The PDK used here is ASAP7 with modified .lib files: the timing, capacitance and power values were changed, while the .lef, .gds and wire RC files are unchanged. All results below are for the modified .lib, and differ from what the original PDK gives.

===== src/rtl/nano4k_flash_job_sequencer.sv =====
// nano4k_flash_job_sequencer: ready/valid job engine issuing WREN/op/RDSR-poll command chains to nano4k_spi_flash
module nano4k_flash_job_sequencer #(
  parameter int ADDR_WIDTH = 22,
  parameter int LEN_WIDTH = 9,
  parameter int PAGE_BYTES = 256,
  parameter int CMD_HOLD = 64,
  parameter int GAP_CYCLES = 16,
  parameter int POLL_GAP = 256,
  parameter int POLL_MAX = 65535,
  parameter logic [7:0] OP_WREN = 8'h06,
  parameter logic [7:0] OP_RDSR = 8'h05,
  parameter logic [7:0] OP_PP = 8'h02,
  parameter logic [7:0] OP_PE = 8'h81,
  parameter logic [7:0] OP_SE = 8'h20,
  parameter logic [7:0] OP_FREAD = 8'h0B,
  parameter logic [7:0] OP_RDID = 8'h9F
) (
  input  logic                  interfaceClk,
  input  logic                  reset,
  input  logic                  jobValid,
  output logic                  jobReady,
  input  logic [2:0]            jobOp,
  input  logic [ADDR_WIDTH-1:0] jobAddr,
  input  logic [LEN_WIDTH-1:0]  jobLen,
  input  logic [7:0]            wrData,
  output logic                  wrTake,
  output logic [7:0]            rdData,
  output logic                  rdValid,
  output logic                  busy,
  output logic                  done,
  output logic                  error,
  output logic                  fEnable_n,
  output logic [7:0]            fCommand,
  output logic [ADDR_WIDTH-1:0] fAddress,
  output logic [7:0]            fData_WR,
  input  logic [7:0]            fData_RD,
  input  logic                  RdDataValid,
  input  logic                  WrDataReady
);
  localparam int PW = $clog2(PAGE_BYTES);
  localparam logic [3:0] S_IDLE = 4'd0, S_CHECK = 4'd1, S_WREN_ON = 4'd2, S_WREN_HOLD = 4'd3,
                         S_GAP_A = 4'd4, S_OP_ON = 4'd5, S_OP_DATA = 4'd6, S_OP_HOLD = 4'd7,
                         S_GAP_B = 4'd8, S_POLL_ON = 4'd9, S_POLL_WAIT = 4'd10, S_POLL_GAP = 4'd11,
                         S_FINISH = 4'd12;
  logic [3:0]            r_state;
  logic [2:0]            r_op;
  logic [ADDR_WIDTH-1:0] r_addr, r_faddr;
  logic [LEN_WIDTH-1:0]  r_len;
  logic [LEN_WIDTH:0]    r_cnt;
  logic [15:0]           r_timer, r_polls;
  logic [7:0]            r_cmd, r_rd_data;
  logic                  r_err, r_en_n, r_rd_valid, r_done, r_error;
  logic                  w_is_read, w_is_erase, w_illegal, w_ovf, w_strobe, w_tz;
  logic [7:0]            w_opcode;
  assign w_is_read  = (r_op == 3'd0) || (r_op == 3'd1) || (r_op == 3'd5);
  assign w_is_erase = (r_op == 3'd3) || (r_op == 3'd4);
  assign w_illegal  = r_op > 3'd5;
  assign w_ovf      = (r_op == 3'd2) && (32'(r_addr[PW-1:0]) + 32'(r_len) + 32'd1 > 32'(PAGE_BYTES));
  assign w_opcode   = r_op == 3'd0 ? OP_RDID : r_op == 3'd1 ? OP_FREAD : r_op == 3'd2 ? OP_PP :
                      r_op == 3'd3 ? OP_PE : r_op == 3'd4 ? OP_SE : OP_RDSR;
  assign w_strobe   = w_is_read ? RdDataValid : WrDataReady;
  assign w_tz       = r_timer == 16'd0;
  assign jobReady   = (r_state == S_IDLE) && !r_done;
  assign busy       = !jobReady;
  assign done       = r_done;
  assign error      = r_error;
  assign rdData     = r_rd_data;
  assign rdValid    = r_rd_valid;
  assign wrTake     = (r_state == S_OP_DATA) && (r_op == 3'd2) && WrDataReady;
  assign fEnable_n  = r_en_n;
  assign fCommand   = r_cmd;
  assign fAddress   = r_faddr;
  assign fData_WR   = wrData;
  // job sequencing FSM: command windows, gaps, byte counting and status polling
  always_ff @(posedge interfaceClk) begin
    if (reset) begin
      r_state <= S_IDLE;
      r_op <= '0;
      r_addr <= '0;
      r_len <= '0;
      r_cnt <= '0;
      r_timer <= '0;
      r_polls <= '0;
      r_cmd <= '0;
      r_faddr <= '0;
      r_rd_data <= '0;
      r_err <= 1'b0;
      r_en_n <= 1'b1;
      r_rd_valid <= 1'b0;
      r_done <= 1'b0;
      r_error <= 1'b0;
    end else begin
      r_rd_valid <= 1'b0;
      r_done <= 1'b0;
      r_error <= 1'b0;
      case (r_state)
        S_IDLE: if (jobValid && jobReady) begin
          r_op <= jobOp;
          r_addr <= jobAddr;
          r_len <= jobLen;
          r_state <= S_CHECK;
        end
        S_CHECK: begin
          r_err <= w_illegal || w_ovf;
          r_polls <= '0;
          r_state <= (w_illegal || w_ovf) ? S_FINISH : w_is_read ? S_OP_ON : S_WREN_ON;
        end
        S_WREN_ON: begin
          r_en_n <= 1'b0;
          r_cmd <= OP_WREN;
          r_faddr <= r_addr;
          r_timer <= 16'(CMD_HOLD - 1);
          r_state <= S_WREN_HOLD;
        end
        S_WREN_HOLD: if (w_tz) begin
          r_en_n <= 1'b1;
          r_timer <= 16'(GAP_CYCLES - 1);
          r_state <= S_GAP_A;
        end else r_timer <= r_timer - 16'd1;
        S_GAP_A: if (w_tz) r_state <= S_OP_ON; else r_timer <= r_timer - 16'd1;
        S_OP_ON: begin
          r_en_n <= 1'b0;
          r_cmd <= w_opcode;
          r_faddr <= r_addr;
          r_cnt <= {1'b0, r_len} + 1'b1;
          r_timer <= 16'(CMD_HOLD - 1);
          r_state <= w_is_erase ? S_OP_HOLD : S_OP_DATA;
        end
        S_OP_DATA: if (w_strobe) begin
          r_cnt <= r_cnt - 1'b1;
          r_rd_valid <= w_is_read;
          r_rd_data <= w_is_read ? fData_RD : r_rd_data;
          if (r_cnt == {{LEN_WIDTH{1'b0}}, 1'b1}) begin
            r_en_n <= 1'b1;
            r_timer <= 16'(GAP_CYCLES - 1);
            r_state <= S_GAP_B;
          end
        end
        S_OP_HOLD: if (w_tz) begin
          r_en_n <= 1'b1;
          r_timer <= 16'(GAP_CYCLES - 1);
          r_state <= S_GAP_B;
        end else r_timer <= r_timer - 16'd1;
        S_GAP_B: if (w_tz) r_state <= w_is_read ? S_FINISH : S_POLL_ON; else r_timer <= r_timer - 16'd1;
        S_POLL_ON: begin
          r_en_n <= 1'b0;
          r_cmd <= OP_RDSR;
          r_state <= S_POLL_WAIT;
        end
        S_POLL_WAIT: if (RdDataValid) begin
          r_en_n <= 1'b1;
          if (!fData_RD[0]) r_state <= S_FINISH;
          else if (r_polls == 16'(POLL_MAX - 1)) begin
            r_err <= 1'b1;
            r_state <= S_FINISH;
          end else begin
            r_polls <= r_polls + 16'd1;
            r_timer <= 16'(POLL_GAP - 1);
            r_state <= S_POLL_GAP;
          end
        end
        S_POLL_GAP: if (w_tz) r_state <= S_POLL_ON; else r_timer <= r_timer - 16'd1;
        S_FINISH: begin
          r_done <= 1'b1;
          r_error <= r_err;
          r_state <= S_IDLE;
        end
        default: r_state <= S_IDLE;
      endcase
    end
  end
endmodule


===== config.mk =====
export PLATFORM = asap7
export DESIGN_NAME = nano4k_flash_job_sequencer
export DESIGN_NICKNAME = d
export VERILOG_FILES = /design/src/rtl/nano4k_flash_job_sequencer.sv
export SDC_FILE = /design/constraint.sdc
export NUM_CORES = 1
export LEC_CHECK = 0
export BUFFER_PORTS_ARGS = -buffer_cell BUFx2_ASAP7_75t_R
export CAP_MARGIN = 5
export CORE_MARGIN = 1.5
export CORE_UTILIZATION = 30
export CORNER = TC
export CTS_CLUSTER_SIZE = 8
export DETAILED_ROUTE_END_ITERATION = 8
export PLACE_DENSITY = 0.45
export SLEW_MARGIN = 25
export SYNTH_ARGS = -nofsm -noshare
export SYNTH_HDL_FRONTEND = slang
export SYNTH_SLANG_ARGS = --single-unit
export TC_NLDM_LIB_FILES = /design/modified/asap7sc7p5t_AO_RVT_TT_nldm_211120.lib /design/modified/asap7sc7p5t_INVBUF_RVT_TT_nldm_220122.lib /design/modified/asap7sc7p5t_OA_RVT_TT_nldm_211120.lib /design/modified/asap7sc7p5t_SIMPLE_RVT_TT_nldm_211120.lib /design/modified/asap7sc7p5t_SEQ_RVT_TT_nldm_220123.lib

===== constraint.sdc =====
# times in ps, capacitances in fF
create_clock -name interfaceClk -period 500 [get_ports interfaceClk]
set_input_delay 50 -clock interfaceClk [delete_from_list [all_inputs] [get_ports interfaceClk]]
set_output_delay 50 -clock interfaceClk [all_outputs]
set_load 1 [all_outputs]

===== asap7_excerpts/config.mk =====
# From asap7/config.mk (excerpt)
# The design's config.mk overrides what is set with ?=.
export DONT_USE_CELLS          = *x1p*_ASAP7* *xp*_ASAP7*
export DONT_USE_CELLS          += SDF* ICG*
export MIN_ROUTING_LAYER       ?= M2
export MIN_CLK_ROUTING_LAYER   ?= M4
export MAX_ROUTING_LAYER       ?= M7

===== asap7_excerpts/tech.lef =====
# From asap7/lef/asap7_tech_1x_201209.lef (excerpt)
LAYER M1
  TYPE ROUTING ;
  DIRECTION VERTICAL ;
  PITCH 0.036 ;
  WIDTH 0.018 ;
END M1
LAYER M2
  TYPE ROUTING ;
  DIRECTION HORIZONTAL ;
  WIDTH 0.018 ;
  PITCH 0.045 0.036 ;
END M2
LAYER M3
  TYPE ROUTING ;
  DIRECTION VERTICAL ;
  PITCH 0.036 ;
  WIDTH 0.018 ;
END M3
LAYER M4
  TYPE ROUTING ;
  DIRECTION HORIZONTAL ;
  PITCH 0.048 ;
  WIDTH 0.024 ;
END M4
LAYER M5
  TYPE ROUTING ;
  DIRECTION VERTICAL ;
  PITCH 0.048 ;
  WIDTH 0.024 ;
END M5
LAYER M6
  TYPE ROUTING ;
  DIRECTION HORIZONTAL ;
  PITCH 0.064 ;
  WIDTH 0.032 ;
END M6
LAYER M7
  TYPE ROUTING ;
  DIRECTION VERTICAL ;
  PITCH 0.064 ;
  WIDTH 0.032 ;
  TYPE ROUTING ;
  DIRECTION VERTICAL ;
END M7
# From asap7/lef/asap7sc7p5t_28_R_1x_220121a.lef (excerpt)
SITE asap7sc7p5t
  CLASS CORE ;
  SIZE 0.054 BY 0.270 ;
END asap7sc7p5t

===== asap7_excerpts/setRC.tcl =====
# From asap7/setRC.tcl (excerpt)
# Resistance in kohm and capacitance in fF, per um of wire. Final timing uses extracted values instead.
set_layer_rc -layer M2 -resistance 4.62311E-02 -capacitance 1.84542E-01
set_layer_rc -layer M3 -resistance 3.63251E-02 -capacitance 1.53955E-01
set_layer_rc -layer M4 -resistance 2.03083E-02 -capacitance 1.89434E-01
set_layer_rc -layer M5 -resistance 1.93005E-02 -capacitance 1.71593E-01
set_layer_rc -layer M6 -resistance 1.18619E-02 -capacitance 1.76146E-01
set_layer_rc -layer M7 -resistance 1.25311E-02 -capacitance 1.47030E-01
set_wire_rc -signal -resistance 3.23151E-02 -capacitance 1.73323E-01
set_wire_rc -clock -resistance 5.13971E-02 -capacitance 1.44549E-01

===== asap7_excerpts/modified/cells.lib =====
/* Modified .lib (not the original ASAP7 values) */
/* An excerpt, not the whole library; the values are the modified ones that the flow read. Cells:
   for some kinds of gate, the type with the most total area after synthesis of the first run. Some
   cells of the worst setup path after synthesis of the first run are included. Some of that path's
   arcs have their delay table, with only the index points near the path's slews and loads. Further
   tables are examples, with their first few index points only. Units and nominal conditions, the
   same in each file, are given once. Everything else is left out. */
/* /design/modified/asap7sc7p5t_AO_RVT_TT_nldm_211120.lib (modified) */
library (asap7sc7p5t_AO_RVT_TT_nldm_211120) {
  delay_model : table_lookup;
  capacitive_load_unit (1,ff);
  leakage_power_unit : "1pW";
  time_unit : "1ps";
  voltage_unit : "1V";
  nom_voltage : 0.7;
  lu_table_template (delay_template_7x7_x1) {
    variable_1 : input_net_transition;
    variable_2 : total_output_net_capacitance;
  }
  cell (AO21x1_ASAP7_75t_R) {
    area : 0.08748;
    leakage_power () {
      value : 114.053;
    }
    pin (Y) {
      direction : output;
      function : "(A1 * A2) + (B)";
      max_capacitance : 46.08;
      timing () {
        related_pin : "A1";
        timing_sense : positive_unate;
        timing_type : combinational;
        cell_rise (delay_template_7x7_x1) {
          index_1 ("5, 10, 20");
          index_2 ("0.72, 1.44");
          values ( \
            "16.3236, 19.5276", \
            "17.4083, 20.6107", \
            "19.4007, 22.6064" \
          );
        }
      }
    }
    pin (A1) {
      direction : input;
      capacitance : 0.583826;
      rise_capacitance : 0.583826;
      fall_capacitance : 0.574853;
    }
    pin (A2) {
      direction : input;
      capacitance : 0.598521;
      rise_capacitance : 0.598521;
      fall_capacitance : 0.59809;
    }
    pin (B) {
      direction : input;
      capacitance : 0.599274;
      rise_capacitance : 0.592735;
      fall_capacitance : 0.599274;
    }
  }
}
/* /design/modified/asap7sc7p5t_INVBUF_RVT_TT_nldm_220122.lib (modified) */
library (asap7sc7p5t_INVBUF_RVT_TT_nldm_211120) {
  lu_table_template (delay_template_7x7_x1) {
    variable_1 : input_net_transition;
    variable_2 : total_output_net_capacitance;
  }
  power_lut_template (power_template_7x7_x1) {
    variable_1 : input_transition_time;
    variable_2 : total_output_net_capacitance;
  }
  cell (BUFx2_ASAP7_75t_R) {
    area : 0.0729;
    leakage_power () {
      value : 148.704;
    }
    pin (Y) {
      direction : output;
      function : "A";
      max_capacitance : 92.16;
      internal_power () {
        related_pin : "A";
        rise_power (power_template_7x7_x1) {
          index_1 ("5, 10, 20");
          index_2 ("1.44, 2.88, 5.76");
          values ( \
            "0.128607, 0.134757, 0.140311", \
            "0.12591, 0.131549, 0.137838", \
            "0.120295, 0.123895, 0.127933" \
          );
        }
      }
    }
    pin (A) {
      direction : input;
      capacitance : 0.662506;
      rise_capacitance : 0.662506;
      fall_capacitance : 0.662445;
    }
  }
  cell (BUFx3_ASAP7_75t_R) {
    area : 0.08748;
    pin (Y) {
      direction : output;
      function : "A";
      max_capacitance : 92.16;
      timing () {
        related_pin : "A";
        timing_sense : positive_unate;
        timing_type : combinational;
        cell_fall (delay_template_7x7_x1) {
          index_1 ("10, 20, 40, 80");
          index_2 ("2.88, 5.76");
          values ( \
            "26.325, 31.1342", \
            "31.0226, 35.8052", \
            "39.1137, 44.0549", \
            "50.3137, 55.5432" \
          );
        }
      }
    }
    pin (A) {
      direction : input;
      capacitance : 0.780692;
      rise_capacitance : 0.780692;
      fall_capacitance : 0.780662;
    }
  }
  cell (INVx1_ASAP7_75t_R) {
    area : 0.04374;
    leakage_power () {
      value : 60.879;
    }
    pin (Y) {
      direction : output;
      function : "!A";
      max_capacitance : 46.08;
      timing () {
        related_pin : "A";
        timing_sense : negative_unate;
        timing_type : combinational;
        cell_rise (delay_template_7x7_x1) {
          index_1 ("5, 10, 20");
          index_2 ("0.72, 1.44");
          values ( \
            "7.52879, 10.727", \
            "9.4823, 12.6613", \
            "12.6366, 16.6428" \
          );
        }
      }
    }
    pin (A) {
      direction : input;
      capacitance : 0.533138;
      rise_capacitance : 0.533138;
      fall_capacitance : 0.532896;
    }
  }
}
/* /design/modified/asap7sc7p5t_OA_RVT_TT_nldm_211120.lib (modified) */
library (asap7sc7p5t_OA_RVT_TT_nldm_211120) {
  lu_table_template (delay_template_7x7_x1) {
    variable_1 : input_net_transition;
    variable_2 : total_output_net_capacitance;
  }
  power_lut_template (power_template_7x7_x1) {
    variable_1 : input_transition_time;
    variable_2 : total_output_net_capacitance;
  }
  cell (OA211x2_ASAP7_75t_R) {
    area : 0.11664;
    leakage_power () {
      value : 114.081;
    }
    pin (Y) {
      direction : output;
      function : "(A1 * B * C) + (A2 * B * C)";
      max_capacitance : 92.16;
      internal_power () {
        related_pin : "C";
        when : "(!A1 * A2 * B)";
        rise_power (power_template_7x7_x1) {
          index_1 ("5, 10");
          index_2 ("1.44, 2.88, 5.76");
          values ( \
            "0.116769, 0.120604, 0.125505", \
            "0.115546, 0.119468, 0.124705" \
          );
        }
      }
    }
    pin (A1) {
      direction : input;
      capacitance : 0.449045;
      rise_capacitance : 0.444473;
      fall_capacitance : 0.449045;
    }
    pin (A2) {
      direction : input;
      capacitance : 0.475555;
      rise_capacitance : 0.475319;
      fall_capacitance : 0.475555;
    }
    pin (B) {
      direction : input;
      capacitance : 0.362307;
      rise_capacitance : 0.362307;
      fall_capacitance : 0.356545;
    }
    pin (C) {
      direction : input;
      capacitance : 0.372098;
      rise_capacitance : 0.372098;
      fall_capacitance : 0.364188;
    }
  }
  cell (OA21x2_ASAP7_75t_R) {
    area : 0.10206;
    pin (Y) {
      direction : output;
      function : "(A1 * B) + (A2 * B)";
      max_capacitance : 92.16;
      timing () {
        related_pin : "A1";
        timing_sense : positive_unate;
        timing_type : combinational;
        cell_rise (delay_template_7x7_x1) {
          index_1 ("20, 40");
          index_2 ("1.44, 2.88");
          values ( \
            "24.5602, 27.9987", \
            "29.8497, 33.3626" \
          );
        }
      }
    }
    pin (A1) {
      direction : input;
      capacitance : 0.510309;
      rise_capacitance : 0.503373;
      fall_capacitance : 0.510309;
    }
    pin (A2) {
      direction : input;
      capacitance : 0.5381;
      rise_capacitance : 0.53721;
      fall_capacitance : 0.5381;
    }
    pin (B) {
      direction : input;
      capacitance : 0.526842;
      rise_capacitance : 0.526842;
      fall_capacitance : 0.519902;
    }
  }
}
/* /design/modified/asap7sc7p5t_SIMPLE_RVT_TT_nldm_211120.lib (modified) */
library (asap7sc7p5t_SIMPLE_RVT_TT_nldm_211120) {
  lu_table_template (delay_template_7x7_x1) {
    variable_1 : input_net_transition;
    variable_2 : total_output_net_capacitance;
  }
  cell (AND2x2_ASAP7_75t_R) {
    area : 0.08748;
    leakage_power () {
      value : 185.735;
    }
    pin (Y) {
      direction : output;
      function : "(A * B)";
      max_capacitance : 92.16;
    }
    pin (A) {
      direction : input;
      capacitance : 0.478493;
      rise_capacitance : 0.478493;
      fall_capacitance : 0.465402;
    }
    pin (B) {
      direction : input;
      capacitance : 0.521059;
      rise_capacitance : 0.520765;
      fall_capacitance : 0.521059;
    }
  }
  cell (AND5x1_ASAP7_75t_R) {
    area : 0.11664;
    pin (Y) {
      direction : output;
      function : "(A * B * C * D * E)";
      max_capacitance : 368.64;
      timing () {
        related_pin : "C";
        timing_sense : positive_unate;
        timing_type : combinational;
        cell_rise (delay_template_7x7_x1) {
          index_1 ("40, 80");
          index_2 ("5.76, 11.52");
          values ( \
            "97.8881, 132.989", \
            "107.195, 142.553" \
          );
        }
      }
    }
    pin (A) {
      direction : input;
      capacitance : 0.510299;
      rise_capacitance : 0.508408;
      fall_capacitance : 0.510299;
    }
    pin (B) {
      direction : input;
      capacitance : 0.462985;
      rise_capacitance : 0.462985;
      fall_capacitance : 0.45241;
    }
    pin (C) {
      direction : input;
      capacitance : 0.462067;
      rise_capacitance : 0.462067;
      fall_capacitance : 0.450337;
    }
    pin (D) {
      direction : input;
      capacitance : 0.463491;
      rise_capacitance : 0.463491;
      fall_capacitance : 0.450714;
    }
    pin (E) {
      direction : input;
      capacitance : 0.499974;
      rise_capacitance : 0.499974;
      fall_capacitance : 0.486204;
    }
  }
  cell (MAJx2_ASAP7_75t_R) {
    area : 0.13122;
    leakage_power () {
      value : 224.171;
    }
    pin (Y) {
      direction : output;
      function : "(A * B) + (A * C) + (B * C)";
      max_capacitance : 92.16;
      timing () {
        related_pin : "A";
        timing_sense : positive_unate;
        timing_type : combinational;
        cell_rise (delay_template_7x7_x1) {
          index_1 ("5, 10");
          index_2 ("1.44, 2.88");
          values ( \
            "32.7097, 38.514", \
            "34.9364, 40.7291" \
          );
        }
      }
    }
    pin (A) {
      direction : input;
      capacitance : 0.699213;
      rise_capacitance : 0.698787;
      fall_capacitance : 0.699213;
    }
    pin (B) {
      direction : input;
      capacitance : 1.31942;
      rise_capacitance : 1.30896;
      fall_capacitance : 1.31942;
    }
    pin (C) {
      direction : input;
      capacitance : 1.12204;
      rise_capacitance : 1.12204;
      fall_capacitance : 1.12107;
    }
  }
  cell (NAND2x1_ASAP7_75t_R) {
    area : 0.08748;
    leakage_power () {
      value : 96.7096;
    }
    pin (Y) {
      direction : output;
      function : "(!A) + (!B)";
      max_capacitance : 46.08;
    }
    pin (A) {
      direction : input;
      capacitance : 1.17832;
      rise_capacitance : 1.17832;
      fall_capacitance : 1.13523;
    }
    pin (B) {
      direction : input;
      capacitance : 1.17849;
      rise_capacitance : 1.17672;
      fall_capacitance : 1.17849;
    }
  }
  cell (NAND3x1_ASAP7_75t_R) {
    area : 0.16038;
    pin (Y) {
      direction : output;
      function : "(!A) + (!B) + (!C)";
      max_capacitance : 46.08;
      timing () {
        related_pin : "B";
        timing_sense : negative_unate;
        timing_type : combinational;
        cell_rise (delay_template_7x7_x1) {
          index_1 ("10, 20, 40");
          index_2 ("1.44, 2.88");
          values ( \
            "25.3191, 34.0981", \
            "30.6895, 39.4181", \
            "40.9355, 50.5402" \
          );
        }
      }
    }
    pin (A) {
      direction : input;
      capacitance : 1.53936;
      rise_capacitance : 1.53806;
      fall_capacitance : 1.53936;
    }
    pin (B) {
      direction : input;
      capacitance : 1.49979;
      rise_capacitance : 1.49979;
      fall_capacitance : 1.43653;
    }
    pin (C) {
      direction : input;
      capacitance : 1.43752;
      rise_capacitance : 1.43752;
      fall_capacitance : 1.36829;
    }
  }
  cell (NOR2x1_ASAP7_75t_R) {
    area : 0.08748;
    leakage_power () {
      value : 79.6009;
    }
    pin (Y) {
      direction : output;
      function : "(!A * !B)";
      max_capacitance : 46.08;
      timing () {
        related_pin : "B";
        timing_sense : negative_unate;
        timing_type : combinational;
        cell_rise (delay_template_7x7_x1) {
          index_1 ("5, 10");
          index_2 ("0.72, 1.44, 2.88");
          values ( \
            "11.8367, 16.0746, 24.2895", \
            "13.9874, 18.3303, 26.4563" \
          );
        }
      }
    }
    pin (A) {
      direction : input;
      capacitance : 0.851156;
      rise_capacitance : 0.819182;
      fall_capacitance : 0.851156;
    }
    pin (B) {
      direction : input;
      capacitance : 0.864603;
      rise_capacitance : 0.864603;
      fall_capacitance : 0.862503;
    }
  }
  cell (OR3x1_ASAP7_75t_R) {
    area : 0.08748;
    leakage_power () {
      value : 88.9079;
    }
    pin (Y) {
      direction : output;
      function : "(A) + (B) + (C)";
      max_capacitance : 46.08;
      timing () {
        related_pin : "A";
        timing_sense : positive_unate;
        timing_type : combinational;
        cell_rise (delay_template_7x7_x1) {
          index_1 ("5, 10, 20");
          index_2 ("0.72, 1.44, 2.88");
          values ( \
            "13.3047, 16.365, 22.1807", \
            "14.9804, 18.0349, 23.8598", \
            "17.8554, 20.9173, 26.7486" \
          );
        }
      }
    }
    pin (A) {
      direction : input;
      capacitance : 0.567849;
      rise_capacitance : 0.567849;
      fall_capacitance : 0.565836;
    }
    pin (B) {
      direction : input;
      capacitance : 0.53094;
      rise_capacitance : 0.520073;
      fall_capacitance : 0.53094;
    }
    pin (C) {
      direction : input;
      capacitance : 0.531214;
      rise_capacitance : 0.519334;
      fall_capacitance : 0.531214;
    }
  }
  cell (TIELOx1_ASAP7_75t_R) {
    area : 0.04374;
    leakage_power () {
      value : 2.00326;
    }
    pin (L) {
      direction : output;
      function : "0";
    }
  }
  cell (XNOR2x2_ASAP7_75t_R) {
    area : 0.16038;
    leakage_power () {
      value : 167.941;
    }
    pin (Y) {
      direction : output;
      function : "(A * B) + (!A * !B)";
      max_capacitance : 92.16;
      timing () {
        related_pin : "A";
        timing_sense : positive_unate;
        timing_type : combinational;
        when : "B";
        cell_rise (delay_template_7x7_x1) {
          index_1 ("5, 10");
          index_2 ("1.44, 2.88, 5.76");
          values ( \
            "23.6847, 27.6819, 34.5462", \
            "24.9335, 28.9302, 35.7959" \
          );
        }
      }
    }
    pin (A) {
      direction : input;
      capacitance : 1.11855;
      rise_capacitance : 1.11365;
      fall_capacitance : 1.11855;
    }
    pin (B) {
      direction : input;
      capacitance : 1.0814;
      rise_capacitance : 1.0814;
      fall_capacitance : 0.961135;
    }
  }
}
/* /design/modified/asap7sc7p5t_SEQ_RVT_TT_nldm_220123.lib (modified) */
library (asap7sc7p5t_SEQ_RVT_TT_nldm_220123) {
  lu_table_template (delay_template_7x7) {
    variable_1 : input_net_transition;
    variable_2 : total_output_net_capacitance;
  }
  power_lut_template (passive_power_template_7x1) {
    variable_1 : input_transition_time;
  }
  cell (DFFHQNx1_ASAP7_75t_R) {
    area : 0.2916;
    leakage_power () {
      value : 153.924;
    }
    pin (QN) {
      direction : output;
      function : "IQN";
      max_capacitance : 46.08;
      timing () {
        related_pin : "CLK";
        timing_sense : non_unate;
        timing_type : rising_edge;
        cell_fall (delay_template_7x7) {
          index_1 ("5, 10");
          index_2 ("2.88, 5.76");
          values ( \
            "78.9862, 95.6374", \
            "81.3154, 97.9671" \
          );
        }
      }
    }
    pin (CLK) {
      direction : input;
      capacitance : 0.498473;
      rise_capacitance : 0.49819;
      fall_capacitance : 0.498473;
      internal_power () {
        when : "(!D * !QN)";
        fall_power (passive_power_template_7x1) {
          index_1 ("5, 10");
          values ( \
            "0.56236, 0.558997" \
          );
        }
      }
    }
    pin (D) {
      direction : input;
      capacitance : 0.586763;
      rise_capacitance : 0.586763;
      fall_capacitance : 0.583491;
    }
    ff (IQN,IQNN) {
      clocked_on : "CLK";
      next_state : "!D";
    }
  }
}

The following results are with the modified .lib, not the original.
### After elaboration in Yosys (flattened, before gate mapping)

Cells that the tools add are included.

* bits of input ports: 55
* bits in registers: 123
* logic and storage cells: 139

* reductions and logical operators: 33
* add/subtract/negate cells: 6
* equality and inequality tests: 33
* order comparisons: 2
* bitwise gates (word level): 3
* mux-type cells: 47

Operators with widths (count)
* 16-bit 2-to-1 mux: 10
* 16-bit case mux with 5 select lines: 1
* 4-bit case mux with 12 select lines: 1
* 4-bit 2-to-1 mux: 10
* 8-bit 2-to-1 mux: 4
* 16-bit case mux with 2 select lines: 1
* 8-bit case mux with 3 select lines: 1
* 2-bit inequality test, second input constant: 11
* 4-bit == test, second input constant: 5
* 10-bit case mux with 2 select lines: 1
* 16-bit by 1-bit adder with 16-bit output, second input constant: 1
* 16-bit == test, second input constant: 1
* 4-bit by 3-bit == test with 1-bit output, second input constant: 4
* 16-bit logical NOT: 1
* 16-bit by 1-bit subtractor with 16-bit output, second input constant: 1
* 3-bit 2-to-1 mux: 4
* 10-bit by 1-bit adder with 11-bit output, second input constant: 1
* 11-bit by 9-bit greater-than comparator with 1-bit output, second input constant: 1
* 8-bit by 9-bit adder with 10-bit output: 1
* 9-bit by 1-bit adder with 10-bit output, second input constant: 1
* 10-bit by 1-bit == test with 1-bit output, second input constant: 1
* 1-bit 2-to-1 mux: 10
* 10-bit 2-to-1 mux: 1
* 10-bit by 1-bit subtractor with 10-bit output, second input constant: 1
* 28 further kinds: 50

### Logic depth before layout (Yosys ltp)

Gate-level depths: netlist of the first run.

* depth after elaboration: 7
* depth in mapped cells: 10
* gate-level depth less buffers: 8

### Worst setup path after synthesis of the first run

Ideal clock, no wire load.

* path kind: reg2reg
* start: reg r_timer[0]
* end: reg r_timer[11]
* cell stages (with the launch flop): 10
* buffers on the path: 1
* arrival time: 441.3 ps
* library setup time: 23.6 ps
* slack: 35.0 ps
* data required time: 476.4 ps
* cells stage by stage: DFFHQNx1 AND3x4 AND4x2 NAND3x1 AND5x1 NOR2x1 BUFx3 OA21x2 NOR2x1 OA21x2

* cells in the longest elaborated chain, start to end: 3
* elaborated cells between the ends (all ways): 7
* those cells by class: 1 x add/sub; 1 x eq/ne; 3 x mux; 2 x reduce/logical

Ends and longest elaborated chain
* start: declaration: RTL line 50 `logic [15:0] r_timer, r_polls;`
* start signal: assignment: RTL line 112 `r_timer <= 16'(CMD_HOLD - 1);`
* start signal: assignment: RTL line 117 `r_timer <= 16'(GAP_CYCLES - 1);`
* start signal: assignment: RTL line 119 `end else r_timer <= r_timer - 16'd1;`
* 16-bit by 1-bit subtractor with 16-bit output or 16-bit logical NOT (tied branches)
* 16-bit 2-to-1 mux, or another cell as far along: RTL line 120, 144, 162
* 16-bit case mux with 5 select lines or 7-bit AND reduction (tied branches)

Parallel ways exist; a longest one is shown, timed or not. The select of a mux whose other input is x is not followed.
A chain may end at the register's enable or synchronous reset.

### Final worst setup path of the first run

* start: reg r_state[0]
* end: reg r_rd_data[1] (netlist: rdData[1])

* cells in the longest elaborated chain, start to end: 2

Ends and longest elaborated chain
* start: declaration: RTL line 45 `logic [3:0] r_state;`
* start signal: assignment: RTL line 106 `r_state <= (w_illegal || w_ovf) ? S_FINISH : w_is_read ? S_OP_ON : S_WREN_ON;`
* start signal: assignment: RTL line 127 `r_state <= w_is_erase ? S_OP_HOLD : S_OP_DATA;`
* start signal: assignment: RTL line 144 `S_GAP_B: if (w_tz) r_state <= w_is_read ? S_FINISH : S_POLL_ON; else r_timer <= r_timer - 16'd1;`
* 4-bit by 3-bit == test with 1-bit output: RTL line 96 `case (r_state)`
* 3-bit AND reduction (no line)
* end signal: assignment: RTL line 132 `r_rd_data <= w_is_read ? fData_RD : r_rd_data;`
* end: declaration: RTL line 51 `logic [7:0] r_cmd, r_rd_data;`

No other way between the ends.

### Use of the excerpt's cells after synthesis of the first run

Instances and area
* DFFHQNx1: count 122, area of all instances 35.575 um2
* OA211x2: count 76, area of all instances 8.865 um2
* BUFx2: count 115, area of all instances 8.384 um2
* NAND2x1: count 92, area of all instances 8.048 um2
* AO21x1: count 60, area of all instances 5.249 um2
* INVx1: count 78, area of all instances 3.412 um2
* OA21x2: count 29, area of all instances 2.960 um2
* OR3x1: count 29, area of all instances 2.537 um2
* AND2x2: count 26, area of all instances 2.274 um2
* XNOR2x2: count 12, area of all instances 1.925 um2
* NOR2x1: count 20, area of all instances 1.750 um2
* BUFx3: count 7, area of all instances 0.612 um2
* NAND3x1: count 3, area of all instances 0.481 um2
* AND5x1: count 4, area of all instances 0.467 um2
* MAJx2: count 2, area of all instances 0.262 um2
* TIELOx1: count 1, area of all instances 0.044 um2
* other types (27): count 165, area of all instances 19.741 um2
* all cells: count 841, area of all instances 102.585 um2

### Slew, load and delay along the worst setup path after synthesis of the first run

Ideal clock, no wire load.

* path kind: reg2reg
* clock arrival at the launching flip-flop: 0.0 ps

Arc by arc
* DFFHQNx1: timing arc CLK->QN, transitions rise->fall, slew at the input 0.0 ps, fanout 7, output load 4.86 fF, cell delay 88.1 ps
* AND3x4: timing arc A->Y, transitions fall->fall, slew at the input 63.6 ps, fanout 7, output load 4.69 fF, cell delay 66.1 ps
* AND4x2: timing arc B->Y, transitions fall->fall, slew at the input 23.9 ps, fanout 7, output load 4.75 fF, cell delay 44.9 ps
* NAND3x1: timing arc B->Y, transitions fall->rise, slew at the input 30.3 ps, fanout 2, output load 1.49 fF, cell delay 36.3 ps
* AND5x1: timing arc C->Y, transitions rise->rise, slew at the input 40.2 ps, fanout 1, output load 0.86 fF, cell delay 68.1 ps
* NOR2x1: timing arc B->Y, transitions rise->fall, slew at the input 27.0 ps, fanout 5, output load 3.03 fF, cell delay 32.5 ps
* BUFx3: timing arc A->Y, transitions fall->fall, slew at the input 39.9 ps, fanout 10, output load 5.68 fF, cell delay 43.9 ps
* OA21x2: timing arc A2->Y, transitions fall->fall, slew at the input 23.1 ps, fanout 1, output load 0.86 fF, cell delay 26.4 ps
* NOR2x1: timing arc B->Y, transitions fall->rise, slew at the input 9.3 ps, fanout 1, output load 0.50 fF, cell delay 12.4 ps
* OA21x2: timing arc A1->Y, transitions rise->rise, slew at the input 20.6 ps, fanout 1, output load 0.59 fF, cell delay 22.7 ps

* arrival time: 441.3 ps
* data required time: 476.4 ps
* slack: 35.0 ps

The following results are with the modified .lib, not the original.
==> results of run 1 <==
[logic make-up (layout without fill, tap and decap cells)]
group                    after synthesis  count (layout)
AO/OA/AOI/OAI                        241             241
XOR/XNOR                              22              22
flip-flops                           122             122
adder cells (fa/ha/maj)                2               2
AND/OR/NAND/NOR                      248             248
buffers and inverters                205             361
other                                  1               1
[placed cells by master, fill, tap and decap left out, types with 23 or more instances in the layout]
cell type | netlist | layout
AND3x1 | 24 | 23
DFFHQNx1 | 122 | 120
AOI21x1 | 27 | 27
OR3x1 | 29 | 29
OA211x2 | 76 | 76
INVx1 | 78 | 77
AO21x1 | 60 | 60
BUFx2 | 115 | 215
NAND2x1 | 92 | 92
OA21x2 | 29 | 29
AND2x2 | 26 | 26
BUFx3 | 7 | 33
[registers in the layout (all words and copies together), names as in the netlist, 3 cells and up]
register and flops:
r_cnt 10, r_timer 16, fAddress 22, fCommand 7
r_op 3, rdData 8, r_state 4, r_addr 22
r_len 9, r_polls 16
[cell type report]
type | instances | share of cell area
Multi-Input combinational cell | 513 | 0.445
Clock buffer | 23 | 0.0378
Sequential cell | 122 | 0.293
Tap cell | 136 | 0.0326
Inverter | 79 | 0.0288
Timing Repair Buffer | 250 | 0.155
Clock inverter | 9 | 0.00803
Tie cell | 1 | 0.000360
[critical path, delay by kind of cell, from the launching register on]
kind | cells | cell delay, ps
and+or+nand+nor | 4 | 201
buffers and inverters | 3 | 123
DFF | 1 | 96
AOI/OAI and AO/OA | 1 | 33
[power groups by stage]
stage	clock, mW	combinational, mW	sequential (mW)
finish	0.287	0.697	0.499
floorplan	0	0.613	0.495
CTS	0.295	0.700	0.500
detailed placement	0	0.659	0.513
global placement	0	0.665	0.515
global route	0.304	0.743	0.506
[worst paths after layout]
path | to | slack (ps) | depth (start not counted)
max | rdData[1] | 23 | 8
min | rdData[0] | 6 | 4
min reg2reg | error | 72 | 1
max reg2reg | rdData[1] | 23 | 8
[per-stage QoR]
stage | utilization | instance area, um2 | hold WS (ps)
global route | 0.359 | 122 | 0.522
CTS | 0.358 | 121 | 2.28
global placement | 0.313 | 106 | 77.3
detailed placement | 0.313 | 106 | 74.9
floorplan | - | 103 | 57.1
finish | 0.359 | 122 | 5.68
[what timing repair did]
action	4_1_cts	5_1_grt
endpoints found under the setup margin	3	3
hold endpoints to repair	44	0
pin swaps	1	1
hold buffers	125	0
gates resized for setup	5	2
setup buffers	4	2
[layer usage]
layer	global-route usage	up-vias
M7	0	-
M4	0.0266	81
M3	0.113	289
M2	0.141	4066
M1	-	3116
M5	0.0180	0
M6	0	0
==> out/results.tsv, run 1 <==
metric	value	unit
yosys.area_share.simple	0.225	
grt_pass1_vias	7292	
routed_wl	2260	um
ys_warn_count	1	
yosysSeqAreaShare	0.347	
final_layout_size_suffix_gt1_frac	0.472	
hold_path_startpoint	fData_RD[0]	
dp_hpwl	1580	um
synth_comb_area_leader	compound AO/OA/AOI/OAI gates	
synthCells	841	
crit_type	reg -> reg	
fp.dieH	21.5	um
drt-initial-drc-count	241	
cts.sinks	122	
synth_compound_area_frac	0.264	
clk_pin_slew	21	ps
synth.ff_latch_count	122	
dr_wl_m3	1030	um
core	339	um2
required	606	ps
wl_per_cell	1.99	um
num-fill-cells	1699	
via_per_inst	6.67	
ys_top_cells_by_count	DFFHQNx1, BUFx2, NAND2x1	
path_cells	BUFx3, NAND2x1, OR3x1, BUFx3, OR3x1, NAND2x1, OA211x2, BUFx2	
netSwitchingFraction	0.411	
switchingPower	0.610	mW
max_slew_margin	0.447	
cts_tree	built	
clk-insertion-delay-late	124	ps
end_kind	register	
first_pass_iters	4	
dp_cells	970	
ioPinCount	108	
grt.overflow.total	0	
pwr-share-comb	0.470	
status	finished, final reports clean	
wl_m4	171	um
seq_area	35.6	um2
root_buffer	BUFx4	
irDropWorstVdd	0.00269	V
h-tree-depth	4	
synthAdderAreaFrac	0.00256	
place_congestion	0.538	
ant_nets	0	
setup_ws	23.1	ps
internal-power	0.874	mW
area_delta_synth_final	18.5	%
yosysUniqueCellTypes	43	
powerDensity	12200	nW/um2
min_period	477	ps
slowest_delay	96	ps
postSynthAreaPerCell	0.122	um2
seqPwrFrac	0.336	
die_w	21.5	um
wl_m2	992	um
maxCapViolCount	0	
holdCritPathClass	in -> reg	
final_nets	1039	
rsz0062_at_grt	false	
cp-start-kind	register	
clock.fmax	2100	MHz
vias	7552	
fp-row-count	68	
initial_core_util	0.303	
stdcell_count	1133	
die_area	462	um2
fin_crit_sh	0.954	
p_leak	105	nW
yosys-top-cells-area	DFFHQNx1, OA211x2, BUFx2	
pre_cts_slack	41.7	ps
synth.top_cell.area_share	0.347	
synthArstFlopShare	0	
timing_hold_violations_final	0	
crit_slowest_cell	DFFHQNx1	
setup_viol	0	
synth_xor_area_frac	0.0344	
track_usage	0.0608	
crit_fanout	17	
drc	0	
reg2reg_from	r_state[0]	
syn-num-nets	896	
port-buffer-count	90	
startpoint	r_state[0]	
synth.largest_area_cell	DFFHQNx1	
power.total	1.48	mW
clock_skew	8.77	ps
multi_input_area	54.1	um2
synth_ff_type	DFFHQNx1	
max_slew.worst_pin.slew	177	ps
grt_pass1_wl	3610	um
clkPwrFrac	0.194	
finalMaxSlewViolations	0	
grt_start_max_net_pins	66	
antenna_cells	0	
synth.cell_area	103	um2
clk_path_buf_depth	2	
cts_inserted_buffers	17	
crit_arrival	583	ps
synth.most_common_cell	DFFHQNx1	
top_layer_used	M5	
setup_tns	0	ps
Note: power is estimated with default switching activity, not from simulation.
==> inputs of run 2 (changes only) <==
GPL_ROUTABILITY_DRIVEN = 0   (was default)
clock period = 600 ps   (was 500 ps; I/O delays follow)
The following results are with the modified .lib, not the original.
==> out/results.tsv, run 2 (same netlist as run 1, synthesis figures left out) <==
metric	value	unit	change
setup_tns	0	ps	unchanged
initial_core_util	0.303		unchanged
cts_resized	0		was 5
r2r_end	r_timer[7]		was rdData[1]
switchingPower	0.500	mW	was 0.610 mW
track_usage	0.0597		was 0.0608
reg2reg_from	r_timer[0]		was r_state[0]
clkPwrFrac	0.193		was 0.194
grt.overflow.total	0		unchanged
clk_pin_slew	22	ps	was 21 ps
clk-insertion-delay-late	123	ps	was 124 ps
netSwitchingFraction	0.422		was 0.411
drc	0		unchanged
slowest_delay	100	ps	was 96 ps
final_nets	978		was 1,039
end_kind	register		unchanged
max_slew.worst_pin.slew	190	ps	was 177 ps
cp-start-kind	register		unchanged
cts_setup_buffers	0		was 4
fp.dieH	21.5	um	unchanged
maxCapViolCount	0		unchanged
hold_path_startpoint	fData_RD[6]		was fData_RD[0]
hold_buffers	87		was 125
root_buffer	BUFx4		unchanged
routed_wl	2260	um	about the same
port-buffer-count	90		unchanged
max_slew_margin	0.407		was 0.447
placed_area	105	um2	was 106 um2
cts_inserted_buffers	17		unchanged
setup_viol	0		unchanged
grt_pass1_vias	6706		was 7,292
powerDensity	10200	nW/um2	was 12,200 nW/um2
layout_common_cells	BUFx2, DFFHQNx1, NAND2x1, INVx1, OA211x2		unchanged
num-fill-cells	1657		was 1,699
vias	7306		was 7,552
finalMaxSlewViolations	0		unchanged
fin_area	117	um2	was 122 um2
clock_skew	8.32	ps	was 8.77 ps
antenna_cells	0		unchanged
fin_crit_sh	0.857		was 0.954
status	finished, final reports clean		unchanged
grt_pass1_wl	3510	um	was 3610 um
r2r_slack	86	ps	was 23 ps
timing_hold_violations_final	0		unchanged
irDropWorstVdd	0.00229	V	was 0.00269 V
power.total	1.19	mW	was 1.48 mW
crit_arrival	611	ps	was 583 ps
seqPwrFrac	0.353		was 0.336
wl_per_cell	2.11	um	was 1.99 um
path_cells	AND3x4, AND4x2, NAND3x1, AND5x1, NOR2x1, OA21x2, OA211x2, NOR2x1		was BUFx3, NAND2x1, OR3x1, BUFx3, OR3x1, NAND2x1, OA211x2, BUFx2
p_leak	95.2	nW	was 105 nW
ioPinCount	108		unchanged
crit_type	reg -> reg		unchanged
worstHoldPathCells	4		unchanged
internal-power	0.686	mW	was 0.874 mW
core	339	um2	unchanged
ant_nets	0		unchanged
grt_start_max_net_pins	66		unchanged
crit_fanout	14		was 17
final_common_cell	BUFx2		unchanged
die_w	21.5	um	unchanged
final_layout_size_suffix_gt1_frac	0.434		was 0.472
clk_path_buf_depth	2		unchanged
crit_path_frequent_cell	NOR2x1		
via_per_inst	6.82		was 6.67
crit_slowest_cell	DFFHQNx1		unchanged
reg2reg_depth	8		unchanged
min_period	514	ps	was 477 ps
first_pass_iters	4		unchanged
rsz0062_at_grt	false		unchanged
startpoint	r_timer[0]		was r_state[0]
clock.fmax	1950	MHz	was 2100 MHz
holdCritPathClass	in -> reg		unchanged
drt-initial-drc-count	211		was 241
required	697	ps	was 606 ps
pwr-share-comb	0.454		was 0.470
cts.sinks	122		unchanged
dp_hpwl	1560	um	was 1580 um
hold_path_end	rdData[6]		was rdData[0]
h-tree-depth	4		unchanged
die_area	462	um2	unchanged
cts_tree	built		unchanged
area_delta_synth_final	13.7	%	was 18.5%
fp-row-count	68		unchanged
[run 2: worst max-delay path, delay by kind of cell, from the launching register on]
family,cells,cell delay [ps]
AND/OR/NAND/NOR,6,312
flip-flops,1,100
AO/OA/AOI/OAI,2,75
[run 2: worst max-delay path by stage]
stage	cells after the start	slack, ps	to
final	8	86	r_timer[7]
after global routing	8	64	r_timer[7]
after CTS	5	80	busy
after detailed placement	8	86	r_timer[2]
after global placement	8	91	r_timer[2]
after floorplan	9	135	r_timer[11]
[run 2: final cells by class]
cell class                 count  area (um2)  share of cell area
tie                            1      0.0437            0.000375
tap                          136        3.97              0.0340
timing repair buffer         189        14.0               0.120
sequential                   122        35.6               0.305
multi-input combinational    513        53.9               0.462
clock inverter                13        1.88              0.0161
inverter                      79        3.48              0.0299
clock buffer                  19        3.78              0.0324
[run 2: through the flow]
stage,utilization,hold WS (ps),cells,setup WS (ps)
2_1_floorplan,-,67.1,841,135
3_3_place_gp,0.309,76.8,953,91.3
3_5_place_dp,0.309,74.9,953,86.3
4_1_cts,0.344,3.94,1072,79.8
5_1_grt,0.344,2.67,1072,64.4
6_report,0.344,10.7,1072,86.0
[run 2: routing by layer]
| layer | routed length, um | vias to the layer above | global-route usage |
|---|---|---|---|
| M1 | - | 2994 | - |
| M2 | 1040 | 3976 | 0.146 |
| M3 | 1000 | 259 | 0.106 |
| M4 | 140 | 77 | 0.0223 |
| M5 | 72 | 0 | 0.0199 |
| M6 | 0 | 0 | 0 |
| M7 | 0 | - | 0 |
[run 2: power by group through the flow]
| stage | Sequential [mW] | Combinational [mW] | Clock, mW |
|---|---|---|---|
| 3_3_place_gp | 0.431 | 0.533 | 0 |
| 6_report | 0.419 | 0.538 | 0.229 |
| 2_1_floorplan | 0.413 | 0.511 | 0 |
| 3_5_place_dp | 0.431 | 0.532 | 0 |
| 5_1_grt | 0.425 | 0.575 | 0.244 |
| 4_1_cts | 0.420 | 0.544 | 0.235 |
==> inputs of run 3 (changes only) <==
--- a/config.mk
+++ b/config.mk
@@ -14,6 +14,6 @@
 export DETAILED_ROUTE_END_ITERATION = 8
 export GPL_ROUTABILITY_DRIVEN = 0
-export PLACE_DENSITY = 0.45
-export SLEW_MARGIN = 25
+export PLACE_DENSITY = 0.6
+export SLEW_MARGIN = 30
 export SYNTH_ARGS = -nofsm -noshare
 export SYNTH_HDL_FRONTEND = slang
==> constraint.sdc (replaced) <==
# times in ps, capacitances in fF
create_clock -name interfaceClk -period 600 [get_ports interfaceClk]
set_input_delay 120 -clock interfaceClk [delete_from_list [all_inputs] [get_ports interfaceClk]]
set_output_delay 120 -clock interfaceClk [all_outputs]
set_load 1 [all_outputs]
The following results are with the modified .lib, not the original.
==> out/results.tsv, run 3 (same netlist as run 1, synthesis figures left out) <==
metric	value	unit	change
setup_ws	27.0	ps	was 86.0 ps
fin_area	110	um2	was 117 um2
gr-usage-m3	0.102		was 0.106
path_buf_inv	2		was 0
required	480	ps	was 697 ps
internal-power	0.680	mW	was 0.686 mW
irDropWorstVdd	0.00224	V	was 0.00229 V
initial_core_util	0.303		unchanged
worst_path_dominant_cell_family	simple AND/OR/NAND/NOR gates		unchanged
setup_viol	0		unchanged
area_delta_synth_final	7.31	%	was 13.7%
crit_arrival	453	ps	was 611 ps
h-tree-depth	4		unchanged
drt-initial-drc-count	165		was 211
holdCritPathClass	in -> reg		unchanged
slowest_delay	125	ps	was 100 ps
p_leak	88.5	nW	was 95.2 nW
vias	7085		was 7,306
grt_start_max_net_pins	66		unchanged
die_area	462	um2	unchanged
path_cells	AND3x2, AND3x1, INVx1, BUFx2		was AND3x4, AND4x2, NAND3x1, AND5x1, NOR2x1, OA21x2, OA211x2, NOR2x1
placed_area	105	um2	about the same
grt_use_m4	0.0255		was 0.0223
first_pass_iters	4		unchanged
core	339	um2	unchanged
fin_crit_sh	0.955		was 0.857
cts_tree	built		unchanged
pwr-share-comb	0.446		was 0.454
finalMaxSlewViolations	0		unchanged
netSwitchingFraction	0.422		about the same
status	finished, final reports clean		unchanged
grt-busiest-layer	M2		unchanged
cts.sinks	122		unchanged
max_slew.worst_pin.slew	181	ps	was 190 ps
antenna_cells	0		unchanged
grt_pass1_vias	6450		was 6,706
root_buffer	BUFx4		unchanged
final_nets	890		was 978
rsz0062_at_grt	false		unchanged
cp-start-kind	register		unchanged
cts_inserted_buffers	17		unchanged
clk-insertion-delay-late	121	ps	was 123 ps
fp-row-count	68		unchanged
clk_pin_slew	23	ps	was 22 ps
end_kind	output pin		was register
max_slew_margin	0.435		was 0.407
port-buffer-count	90		unchanged
drc	0		unchanged
setup_tns	0	ps	unchanged
dp_hpwl	1490	um	was 1560 um
cts_setup_buffers	0		unchanged
switchingPower	0.497	mW	was 0.500 mW
crit_type	reg -> out		was reg -> reg
final_common_cell	DFFHQNx1		was BUFx2
grt_pass1_wl	3290	um	was 3510 um
wl_per_cell	2.12	um	was 2.11 um
seqPwrFrac	0.358		was 0.353
crit_fanout	17		was 14
stdcell_count	984		was 1,072
die_w	21.5	um	unchanged
grt.overflow.total	0		unchanged
pre_cts_slack	83.9	ps	was 86.3 ps
via_per_inst	7.20		was 6.82
use_m2	0.126		was 0.146
ant_nets	0		unchanged
routed_wl	2090	um	was 2260 um
track_usage	0.0548		was 0.0597
layout_common_cells	DFFHQNx1, NAND2x1, BUFx2, INVx1, OA211x2		was BUFx2, DFFHQNx1, NAND2x1, INVx1, OA211x2
min_period	573	ps	was 514 ps
crit_slowest_cell	DFFHQNx2		was DFFHQNx1
clkPwrFrac	0.196		was 0.193
dp_cells	952		was 953
ioPinCount	108		unchanged
clock.fmax	1750	MHz	was 1950 MHz
maxCapViolCount	0		unchanged
fp.dieH	21.5	um	unchanged
clock_skew	8.86	ps	was 8.32 ps
final_layout_size_suffix_gt1_frac	0.376		was 0.434
final_util	0.325		was 0.344
clk_path_buf_depth	2		unchanged
timing_hold_violations_final	0		unchanged
powerDensity	10700	nW/um2	was 10,200 nW/um2
[run 3: cell type report]
type	count	area, um2
Tap cell	136	3.97
Clock inverter	13	1.69
Multi-Input combinational cell	513	53.9
Tie cell	1	0.0437
Sequential cell	122	35.6
Inverter	79	3.48
Timing Repair Buffer	101	7.58
Clock buffer	19	3.78
Fill cell	1548	229
[run 3: power groups by stage]
stage | sequential (mW) | combinational, mW | clock [mW]
2_1_floorplan | 0.413 | 0.511 | 0
3_3_place_gp | 0.433 | 0.523 | 0
3_5_place_dp | 0.432 | 0.524 | 0
4_1_cts | 0.422 | 0.526 | 0.234
5_1_grt | 0.427 | 0.555 | 0.242
6_report | 0.421 | 0.525 | 0.230
[run 3: worst paths after layout]
kind	start	slack, ps	end	cells past startpoint
max	r_state[3]	27	busy	4
min	jobLen[3]	27	r_len[3]	2
max reg2reg	r_timer[0]	83	r_timer[7]	8
min reg2reg	r_err	75	error	1
[run 3: stage by stage]
stage | hold WS (ps) | total power, mW
floorplan | 72.5 | 0.923
finish | 27.0 | 1.18
global placement | 76.7 | 0.955
global route | 19.6 | 1.22
CTS | 23.9 | 1.18
detailed placement | 75.9 | 0.956
[run 3: repair_timing]
item / 4_1_cts / 5_1_grt
setup endpoints to repair: 2 / 0
hold buffers: 0 / 0
gates resized for setup: 1 / 0
[run 3: routing by layer]
metal  part of all wire  vias up  routed length, um
M3                 0.46      338                954
M4                0.095       71                198
M2                 0.42     3850                874
M1                    -     2818                  -
M7                    0        -                  0
M6                    0        0                  0
M5                0.027        8                 56
